## config.mk

```make
export PLATFORM = asap7
export DESIGN_NAME = serial_adder
export DESIGN_NICKNAME = d
export VERILOG_FILES = /design/src/rtl/serial_adder.sv
export SDC_FILE = /design/constraint.sdc
export NUM_CORES = 1
export LEC_CHECK = 0
export BUFFER_PORTS_ARGS = -buffer_cell BUFx2_ASAP7_75t_R
export CAP_MARGIN = 0
export CORE_UTILIZATION = 60
export CORNER = BC
export DETAILED_ROUTE_END_ITERATION = 10
export GPL_TIMING_DRIVEN = 0
export PLACE_DENSITY_LB_ADDON = 0.15
export SLEW_MARGIN = 20
export SYNTH_ARGS = -nofsm -noshare
export SYNTH_HDL_FRONTEND = slang
export SYNTH_SLANG_ARGS = --single-unit
export TNS_END_PERCENT = 10
```

## constraint.sdc

```tcl
# times in ps, capacitances in fF
create_clock -name clk -period 220 [get_ports clk]
set_input_delay 44 -clock clk [delete_from_list [all_inputs] [get_ports clk]]
set_output_delay 44 -clock clk [all_outputs]
set_load 0.5 [all_outputs]
```

## src/rtl/serial_adder.sv

```systemverilog
// Bit-serial adder: one operand bit per clock, LSB first, result built in a shift register.
// Define SERIAL_ADDER_SUB_EN to add the sub port and two's-complement subtraction.
module serial_adder #(
    parameter int WIDTH = 8
) (
    input  logic             clk,
    input  logic             rst,
    input  logic             start,
    input  logic [WIDTH-1:0] a,
    input  logic [WIDTH-1:0] b,
`ifdef SERIAL_ADDER_SUB_EN
    input  logic             sub,
`endif
    output logic [WIDTH-1:0] sum,
    output logic             carry,
    output logic             busy,
    output logic             done
);
    // state | meaning
    // IDLE  | waiting for start
    // ADD   | one bit per cycle, LSB first, WIDTH cycles
    // DONE  | sum/carry valid, done pulse; a new start is accepted here too
    localparam logic [1:0] IDLE = 2'd0;
    localparam logic [1:0] ADD  = 2'd1;
    localparam logic [1:0] DONE = 2'd2;
    localparam int CW = $clog2(WIDTH);

    logic [1:0]       state;
    logic [1:0]       state_nxt;
    logic [WIDTH-1:0] a_q;
    logic [WIDTH-1:0] b_q;
    logic [CW-1:0]    cnt;
    logic             sub_q;
    logic             sub_in;
    logic             accept;
    logic             last_bit;
    logic             b_bit;
    logic             p;
    logic             g1;
    logic             g2;
    logic             s_bit;
    logic             c_nxt;

`ifdef SERIAL_ADDER_SUB_EN
    assign sub_in = sub;

    always_ff @(posedge clk or posedge rst) begin
        if (rst) begin
            sub_q <= 1'b0;
        end else if (accept) begin
            sub_q <= sub;
        end
    end
`else
    assign sub_in = 1'b0;
    assign sub_q  = 1'b0;
`endif

    assign busy     = (state == ADD);
    assign done     = (state == DONE);
    assign accept   = start && !busy;
    assign last_bit = (cnt == CW'(WIDTH - 1));

    // Full adder from two half adders; subtraction inverts B and seeds carry with 1.
    assign b_bit = b_q[0] ^ sub_q;
    assign p     = a_q[0] ^ b_bit;
    assign g1    = a_q[0] & b_bit;
    assign s_bit = p ^ carry;
    assign g2    = p & carry;
    assign c_nxt = g1 | g2;

    always_comb begin
        state_nxt = state;
        case (state)
            IDLE:    if (start) state_nxt = ADD;
            ADD:     if (last_bit) state_nxt = DONE;
            DONE:    state_nxt = start ? ADD : IDLE;
            default: state_nxt = IDLE;
        endcase
    end

    always_ff @(posedge clk or posedge rst) begin
        if (rst) begin
            state <= IDLE;
            a_q   <= '0;
            b_q   <= '0;
            cnt   <= '0;
            sum   <= '0;
            carry <= 1'b0;
        end else begin
            state <= state_nxt;
            if (accept) begin
                a_q   <= a;
                b_q   <= b;
                cnt   <= '0;
                carry <= sub_in;
            end else if (busy) begin
                a_q   <= a_q >> 1;
                b_q   <= b_q >> 1;
                sum   <= {s_bit, sum[WIDTH-1:1]};
                carry <= c_nxt;
                cnt   <= cnt + 1'b1;
            end
        end
    end

endmodule

```

==> impl_metrics.csv, run 1 <==
group,metric,value,unit
critical_path,critPathCaptureType,"primary output",
cts,cts.path.max_buffers,2,
floorplan,dieArea,67.5,um2
logic_synthesis,synth-adder-area-share,0.00881,
logic_synthesis,ys_warn_count,1,
critical_path,crit_path_start_kind,"flop",
final_layout,drive_above_1_share,0.350,
grt,first_global_vias,1611,
logic_synthesis,synth-xor-area-share,0.00692,
critical_path,timing.rr.start,"state[0]",
logic_synthesis,ys_seq_elements,30,
critical_path,crit_chain,"INVx3 -> BUFx3 -> NOR2x1 -> BUFx2",
critical_path,cp_slowest_stage_delay,50,ps
cts,clk_latency,37,ps
placed_design,hpwl,312,um
timing,slew_headroom,0.423,
logic_synthesis,syn_area,23.2,um2
final_layout,finalNetCount,239,
detailed_routing,first_pass_iters,4,
cts,cts-root-buf,"BUFx2",
logic_synthesis,synthSimpleGateAreaFrac,0.116,
detailed_routing,routed_wirelength,426,um
critical_path,slowest_stage,"DFFASRHQNx1",
detailed_routing,num_vias,1634,
job,maxCapViolCount,0,
floorplan,die_h,8.22,um
placed_design,post-place-ws,66.4,ps
pwr,p_leak,0.0130,uW
grt,grt_pass1_wl,713,um
timing,slew_violations,0,
critical_path,critPathRequiredTime,176,ps
detailed_routing,wl_m2,146,um
critical_path,endpoint,"done",
final_layout,diodes,0,
detailed_routing,drt-initial-drc-count,69,
logic_synthesis,synth_comb_area_leader,"compound AO/OA/AOI/OAI gates",
critical_path,criticalPathCategory,"flop to primary output",
detailed_routing,routed_via_density,6.19,
grt,grt.total_usage,0.0847,
outcome,status,"complete, no violations",
logic_synthesis,netlist_instances,155,
cts,cts.sinks,30,
detailed_routing,post-route-drc-count,0,
logic_synthesis,synth_compound_area_frac,0.251,
timing,setup_slack,22.3,ps
floorplan,io_pins,30,
detailed_routing,route.m4.wl,48,um
critical_path,worstPathArrival,154,ps
logic_synthesis,ys_seq_area_frac,0.491,
critical_path,ff2ff_path_depth,4,
critical_path,regToRegSetupSlack,74,ps
cts,postCtsSetupRepairBufs,0,
cts,htreeDepth,2,
grt,grt_max_degree,31,
timing,period_share,0.899,
critical_path,worst-path-max-fanout,10,
critical_path,r2r-end,"a_q[2]",
timing,rsz0062_at_grt,"false",
detailed_routing,wl_m3,212,um
timing,setup_viol,0,
cts,cts_buffers,5,
min_path,hold_class,"input pin to flop",
floorplan,fp.dieW,8.22,um
detailed_routing,ant_nets,0,
final_layout,fin_util,0.783,
floorplan,core_area,36.6,um2
timing,finalSetupTns,0,ps
timing,tightestPinTransition,185,ps
placed_design,io_buffers,28,
cts,cts_tree,"done",
pwr,ir_worst_vdd,9.90,mV
cts,cts_resized,0,
timing,fin_skew,2.60,ps
logic_synthesis,synth_area_per_cell,0.150,um2
floorplan,rows,22,
floorplan,initial_core_util,0.634,
timing,fin_crit,198,ps
logic_synthesis,yosysUniqueCellTypes,26,
timing,finalHoldViolCount,0,
detailed_routing,wl_per_cell,1.61,um
cts,clkTransAtPathRegs,21,ps
grt,grt-ovfl-total,0,
timing,holdWs,30.0,ps
pwr,cellPowerDensity,39000,mW/mm2
timing,clock.fmax,5060,MHz
final_layout,areaGrowthSynthToFinish,23.5,%
cts,hold_buffers,0,
placed_design,place_congestion,0.480,
critical_path,crit_start,"state[0]",
[flip-flops by register name, indices dropped and copies added, names as in the netlist]
| register | cells |
|---|---|
| b_q | 8 |
| carry | 1 |
| cnt | 3 |
| state | 2 |
| a_q | 8 |
| sum | 8 |
[final cells by class]
cell class              count  area [um2]
clock buffers               8       0.846
tie cells                  30        1.31
well taps                  44        1.28
inverters                  29        1.30
multi-input cells          83        8.88
repair buffers             28        2.04
fillers                   180        7.95
flip-flops and latches     30        11.4
plain buffers              12        1.59
[worst max-delay path, delay by kind of cell (launching register included)]
| kind | cells | cell delay (ps) |
|---|---|---|
| buffers and inverters | 3 | 54 |
| DFF | 1 | 50 |
| and+or+nand+nor | 1 | 10 |
[power breakdown]
group          total (uW)  internal (uW)  switching, uW
Clock                 157           87.0           70.0
Sequential            427            354           73.5
Combinational         532            305            227
[synthesized netlist by cell type]
master	count	area [um2]
BUFx4f	1	0.117
BUFx6f	3	0.437
OR3x1	1	0.0875
AO22x1	1	0.131
INVx3	1	0.0729
BUFx2	1	0.0729
AND4x1	1	0.102
NOR2x1	19	1.66
AO21x2	1	0.102
OR2x2	1	0.0875
BUFx12f	2	0.525
AO221x1	13	1.90
INVx1	28	1.22
AO21x1	11	0.962
DFFASRHQNx1	30	11.4
NAND2x1	3	0.262
FAx1	1	0.204
TIEHIx1	1	0.0437
AND3x1	4	0.350
OA211x2	2	0.233
XOR2x2	1	0.160
OA21x2	21	2.14
NAND2x2	1	0.146
BUFx3	5	0.437
OAI21x1	1	0.117
AO31x2	1	0.233
[worst min path at each step]
stage | from | to | slack, ps | cells after the start
finish | b[4] | b_q[4] | 30 | 4
global route | a[4] | a_q[4] | 28 | 3
CTS | b[4] | b_q[4] | 30 | 4
detailed placement | b_q[4] | b_q[3] | 49 | 2
global placement | b_q[4] | b_q[3] | 48 | 2
floorplan | b_q[4] | b_q[3] | 47 | 2
[through the flow]
stage               area, um2  cells  power, uW
detailed placement       27.8    256        963
CTS                      28.6    264       1120
global placement         27.8    256        949
global route             28.6    264       1150
floorplan                24.5    184        873
finish                   28.6    264       1120
[routing by layer]
layer	global-route usage	up-vias	part of all wire
M3	0.172	112	0.50
M1	-	606	-
M6	0	0	0
M2	0.173	892	0.34
M4	0.0412	24	0.11
M5	0.0322	0	0.045
M7	0	-	0
[logic make-up after synthesis]
| logic type | Yosys count |
|---|---|
| DFF | 30 |
| and+or+nand+nor | 30 |
| buffers and inverters | 41 |
| adders and majority gates | 1 |
| xor gates and xnor gates | 1 |
| AOI/OAI and AO/OA | 51 |
| other | 1 |
[cell usage in the layout (no fill, tap or decap)]
cell          n
BUFx12        1
BUFx12f       2
BUFx2        35
NAND2x1       3
XOR2x2        1
OR2x2         1
INVx3         1
AO31x2        1
AND3x1        4
OA211x2       2
AO21x1       11
NAND2x2       1
FAx1          1
BUFx4f        1
BUFx6f        3
OR3x1         1
DFFASRHQNx1  30
OAI21x1       1
AND4x1        1
OA21x2       21
NOR2x1       19
INVx1        28
BUFx8         1
AO21x2        1
BUFx3         5
TIEHIx1      30
AO221x1      13
AO22x1        1
Note: power is estimated with default switching activity, not from simulation.
==> run 2: changes to the inputs <==
CELL_PAD_IN_SITES_DETAIL_PLACEMENT = 1   (was default)
CELL_PAD_IN_SITES_GLOBAL_PLACEMENT = 1   (was default)
CORE_UTILIZATION = 49   (was 60)
==> impl_metrics.csv, run 2 (same netlist as run 1, synthesis figures left out) <==
group,metric,value,unit
timing,slew_headroom,0.409,
cts,hold_buffers,0,
cts,postCtsSetupRepairBufs,0,
job,maxCapViolCount,0,
timing,finalSetupTns,0,ps
critical_path,crit_path_start_kind,"flop",
grt,grt.total_usage,0.0851,
critical_path,regToRegSetupSlack,73,ps
floorplan,core_area,45.9,um2
floorplan,die_h,8.88,um
cts,cts_tree,"done",
critical_path,endpoint,"done",
critical_path,worstPathArrival,153,ps
final_layout,diodes,0,
grt,grt-ovfl-total,0,
cts,cts_resized,0,
critical_path,critPathCaptureType,"primary output",
timing,rsz0062_at_grt,"false",
detailed_routing,routed_via_density,6.23,
cts,clkTransAtPathRegs,23,ps
timing,setup_viol,0,
floorplan,fp.dieW,8.88,um
timing,slew_violations,0,
final_layout,finalNetCount,239,
cts,cts_buffers,5,
detailed_routing,ant_nets,0,
final_layout,areaGrowthSynthToFinish,24.2,%
timing,fin_crit,197,ps
pwr,cellPowerDensity,39000,mW/mm2
critical_path,critPathRequiredTime,176,ps
timing,finalHoldViolCount,0,
floorplan,io_pins,30,
pwr,p_leak,0.0130,uW
outcome,status,"complete, no violations",
timing,clock.fmax,5080,MHz
critical_path,ff2ff_path_depth,4,
cts,htreeDepth,2,
critical_path,worst-path-max-fanout,10,
detailed_routing,num_vias,1682,
floorplan,rows,25,
timing,fin_skew,3.10,ps
placed_design,io_buffers,28,
floorplan,initial_core_util,0.505,
grt,first_global_vias,1636,
detailed_routing,wl_per_cell,1.88,um
timing,period_share,0.895,
floorplan,dieArea,78.8,um2
cts,cts-root-buf,"BUFx2",
detailed_routing,drt-initial-drc-count,37,
final_layout,final_cell_mix,"BUFx2, DFFASRHQNx1, TIEHIx1, INVx1, OA21x2",
min_path,hold_class,"input pin to flop",
timing,tightestPinTransition,189,ps
cts,clk_latency,36,ps
detailed_routing,first_pass_iters,4,
grt,grt_pass1_wl,834,um
critical_path,crit_start,"state[0]",
cts,cts.path.max_buffers,2,
pwr,ir_worst_vdd,7.53,mV
final_layout,final_common_cell,"BUFx2",
grt,grt_max_degree,31,
final_layout,top_regs,"a_q (8), b_q (8), sum (8)",
placed_design,hpwl,370,um
critical_path,r2r-end,"b_q[6]",
detailed_routing,routed_wirelength,507,um
cts,cts.sinks,30,
critical_path,criticalPathCategory,"flop to primary output",
critical_path,timing.rr.start,"state[0]",
final_layout,fin_util,0.627,
final_layout,drive_above_1_share,0.350,
detailed_routing,post-route-drc-count,0,
placed_design,place_congestion,0.528,
-- run 2: metrics by stage --
stage               cell area (um2)  hold slack, ps  power [uW]  setup WS (ps)  instances
floorplan                      24.5            47.4         873           87.2        184
global placement               27.9            48.7         951           67.2        262
detailed placement             27.9            49.3         970           64.1        262
CTS                            28.8            30.1        1130           22.5        270
global route                   28.8            29.5        1160           18.2        270
finish                         28.8            29.7        1120           23.0        270
-- run 2: layout make-up --
cell class	instances	area, um2
timing repair buffer	28	2.04
inverter	29	1.30
fill	347	17.1
tap	50	1.46
tie	30	1.31
multi-input combinational	83	8.88
clock buffer	8	0.846
sequential	30	11.4
buffer	12	1.59
-- run 2: worst max-delay path: stages (launching register included) --
cell and delay, ps:
DFFASRHQNx1 50, INVx3 17, BUFx3 23, NOR2x1 11, BUFx2 14
-- run 2: worst min path at each step --
| stage | to | start | depth (start not counted) | slack, ps |
|---|---|---|---|---|
| floorplan | b_q[3] | b_q[4] | 2 | 47 |
| global placement | b_q[3] | b_q[4] | 2 | 49 |
| detailed placement | b_q[3] | b_q[4] | 2 | 49 |
| CTS | a_q[0] | a[0] | 3 | 30 |
| global route | b_q[4] | b[4] | 4 | 30 |
| finish | b_q[4] | b[4] | 4 | 30 |
-- run 2: routing by layer --
metal  global-route usage  part of all wire  wire length (um)
M7                      0                 0                 0
M3                  0.184              0.53               270
M6                      0                 0                 0
M4                 0.0211             0.077                39
M5                 0.0288             0.043                22
M2                  0.178              0.34               174
-- run 2: report_power, final --
group          switching [uW]  internal [uW]  leakage, uW
clock                    71.1           87.1     0.000641
sequential               75.5            353      0.00355
combinational             231            305      0.00877
==> run 3: changes to the inputs <==
ABC_AREA = 1   (was default)
CORE_MARGIN = 0.75   (was default)
==> impl_metrics.csv, run 3 <==
group,metric,value,unit
outcome,status,"complete, no violations",
detailed_routing,num_vias,1563,
detailed_routing,wl_m2,149,um
logic_synthesis,synth_top_area_frac,0.475,
critical_path,crit_path_start_kind,"flop",
detailed_routing,wl_m3,227,um
grt,grt_max_degree,31,
final_layout,finalNetCount,251,
logic_synthesis,synth_common_cells,"NAND2x1, INVx1, DFFASRHQNx1",
detailed_routing,routed_via_density,5.54,
detailed_routing,wl_per_cell,1.50,um
critical_path,ff2ff_path_depth,5,
timing,finalSetupTns,0,ps
placed_design,hpwl,320,um
pwr,cellPowerDensity,35300,mW/mm2
critical_path,worstPathArrival,155,ps
grt,grt_pass1_wl,744,um
logic_synthesis,synth_ff_type,"DFFASRHQNx1",
floorplan,die_h,8.49,um
logic_synthesis,async_flop_share,1.00,
timing,rsz0062_at_grt,"false",
cts,cts.sinks,30,
logic_synthesis,ys_warn_count,1,
min_path,hold_path.startpoint,"a[5]",
min_path,hold_class,"input pin to flop",
final_layout,top_regs,"a_q (8), b_q (8), sum (8)",
final_layout,drive_above_1_share,0.216,
critical_path,critPathRequiredTime,176,ps
job,maxCapViolCount,0,
floorplan,rows,25,
timing,fin_crit,199,ps
detailed_routing,routed_wirelength,422,um
cts,cts_resized,0,
final_layout,diodes,0,
detailed_routing,first_pass_iters,2,
min_path,hold_path_depth,3,
critical_path,worst-path-max-fanout,6,
placed_design,io_buffers,29,
final_layout,final_cell_mix,"BUFx2, NAND2x1, INVx1, DFFASRHQNx1, TIEHIx1",
logic_synthesis,ys_seq_elements,30,
logic_synthesis,yosysMostFrequentCell,"NAND2x1",
critical_path,critPathCaptureType,"primary output",
logic_synthesis,synth_area_per_cell,0.144,um2
detailed_routing,ant_nets,0,
floorplan,core_area,47.0,um2
timing,slew_violations,0,
detailed_routing,route.m4.wl,32,um
grt,grt-ovfl-total,0,
logic_synthesis,syn_area,23.9,um2
critical_path,regToRegSetupSlack,47,ps
timing,fin_skew,3.33,ps
cts,cts_buffers,5,
floorplan,fp.dieW,8.49,um
detailed_routing,post-route-drc-count,0,
critical_path,timing.rr.start,"state[0]",
timing,period_share,0.903,
cts,hold_buffers,0,
critical_path,criticalPathCategory,"flop to primary output",
floorplan,initial_core_util,0.509,
pwr,ir_worst_vdd,6.36,mV
logic_synthesis,netlist_instances,166,
timing,clock.fmax,5040,MHz
timing,finalHoldViolCount,0,
grt,first_global_vias,1677,
logic_synthesis,ys_seq_area_frac,0.475,
floorplan,io_pins,30,
timing,setup_viol,0,
cts,clkTransAtPathRegs,22,ps
cts,cts-root-buf,"BUFx2",
grt,grt.total_usage,0.0840,
timing,tightestPinTransition,191,ps
logic_synthesis,yosysTopAreaCell,"DFFASRHQNx1",
pwr,p_leak,0.0128,uW
final_layout,final_common_cell,"BUFx2",
floorplan,dieArea,72.0,um2
min_path,holdPathEnd,"a_q[5]",
cts,htreeDepth,2,
detailed_routing,drt-initial-drc-count,21,
critical_path,r2r-end,"b_q[7]",
placed_design,place_congestion,0.535,
logic_synthesis,synthTopCellsByArea,"DFFASRHQNx1, NAND2x1, NOR3x1",
final_layout,areaGrowthSynthToFinish,23.8,%
cts,postCtsSetupRepairBufs,0,
cts,cts_tree,"done",
logic_synthesis,yosysUniqueCellTypes,21,
timing,slew_headroom,0.404,
cts,clk_latency,37,ps
cts,cts.path.max_buffers,2,
timing,holdWs,17.0,ps
run 3: changes by cell type in the layout (fill, tap and decap cells not counted), moves of 7 or more:
cell | before | now
NAND2x1 | 3 | 33
OA21x2 | 21 | 1
AOI21x1 | 0 | 17
NOR3x1 | 0 | 14
AO221x1 | 13 | 0
NOR2x1 | 19 | 12
run 3: layer usage:
metal | GRT usage | vias up | share of wire
M7 | 0 | - | 0
M6 | 0 | 0 | 0
M5 | 0.0219 | 0 | 0.031
M4 | 0.0304 | 19 | 0.076
M3 | 0.187 | 68 | 0.54
M2 | 0.167 | 874 | 0.35
M1 | - | 602 | -
run 3: how the worst max path moves through the flow:
stage,startpoint,end,slack [ps]
2_1_floorplan,state[0],a_q[2],66
3_3_place_gp,state[0],b_q[7],53
3_5_place_dp,state[0],a_q[7],53
4_1_cts,state[1],busy,20
5_1_grt,state[1],busy,13
6_report,state[1],busy,21
run 3: where the power goes:
group	switching (uW)	internal [uW]
clock	70.0	87.1
sequential	75.2	312
combinational	298	205
total	443	603
run 3: cells by family (layout without fill, tap and decap cells):
| kind of cell | count (synthesis) | after routing | synth area share |
|---|---|---|---|
| adder cells (fa/ha/maj) | 1 | 1 | 0.00853 |
| buffers and inverters | 41 | 78 | 0.0945 |
| flip-flops | 30 | 30 | 0.475 |
| AO/OA/AOI/OAI | 31 | 31 | 0.146 |
| AND/OR/NAND/NOR | 62 | 62 | 0.274 |
| other | 1 | 30 | 0.00183 |
run 3: stage by stage:
stage                     power (uW)  std cells   util  setup slack (ps)  instance area, um2
after floorplan                  807        195      -              66.1                25.2
after global placement           886        274  0.612              53.0                28.8
after detailed placement         897        274  0.612              52.9                28.8
after CTS                       1050        282  0.630              20.2                29.6
after global routing            1090        282  0.630              12.6                29.6
final                           1050        282  0.630              21.4                29.6
run 3: area by class of cell:
| type | instances | area (um2) |
|---|---|---|
| tie | 30 | 1.31 |
| inverter | 34 | 1.56 |
| clock buffer | 8 | 0.846 |
| tap | 50 | 1.46 |
| fill | 373 | 17.4 |
| multi-input combinational | 94 | 10.2 |
| sequential | 30 | 11.4 |
| buffer | 7 | 0.700 |
| timing repair buffer | 29 | 2.11 |
run 3: worst max-delay path, cell delays in order, from the launching register on:
cell and delay [ps]:
DFFASRHQNx1 41, BUFx3 21, INVx2 20, NOR2x2 17, BUFx2 17
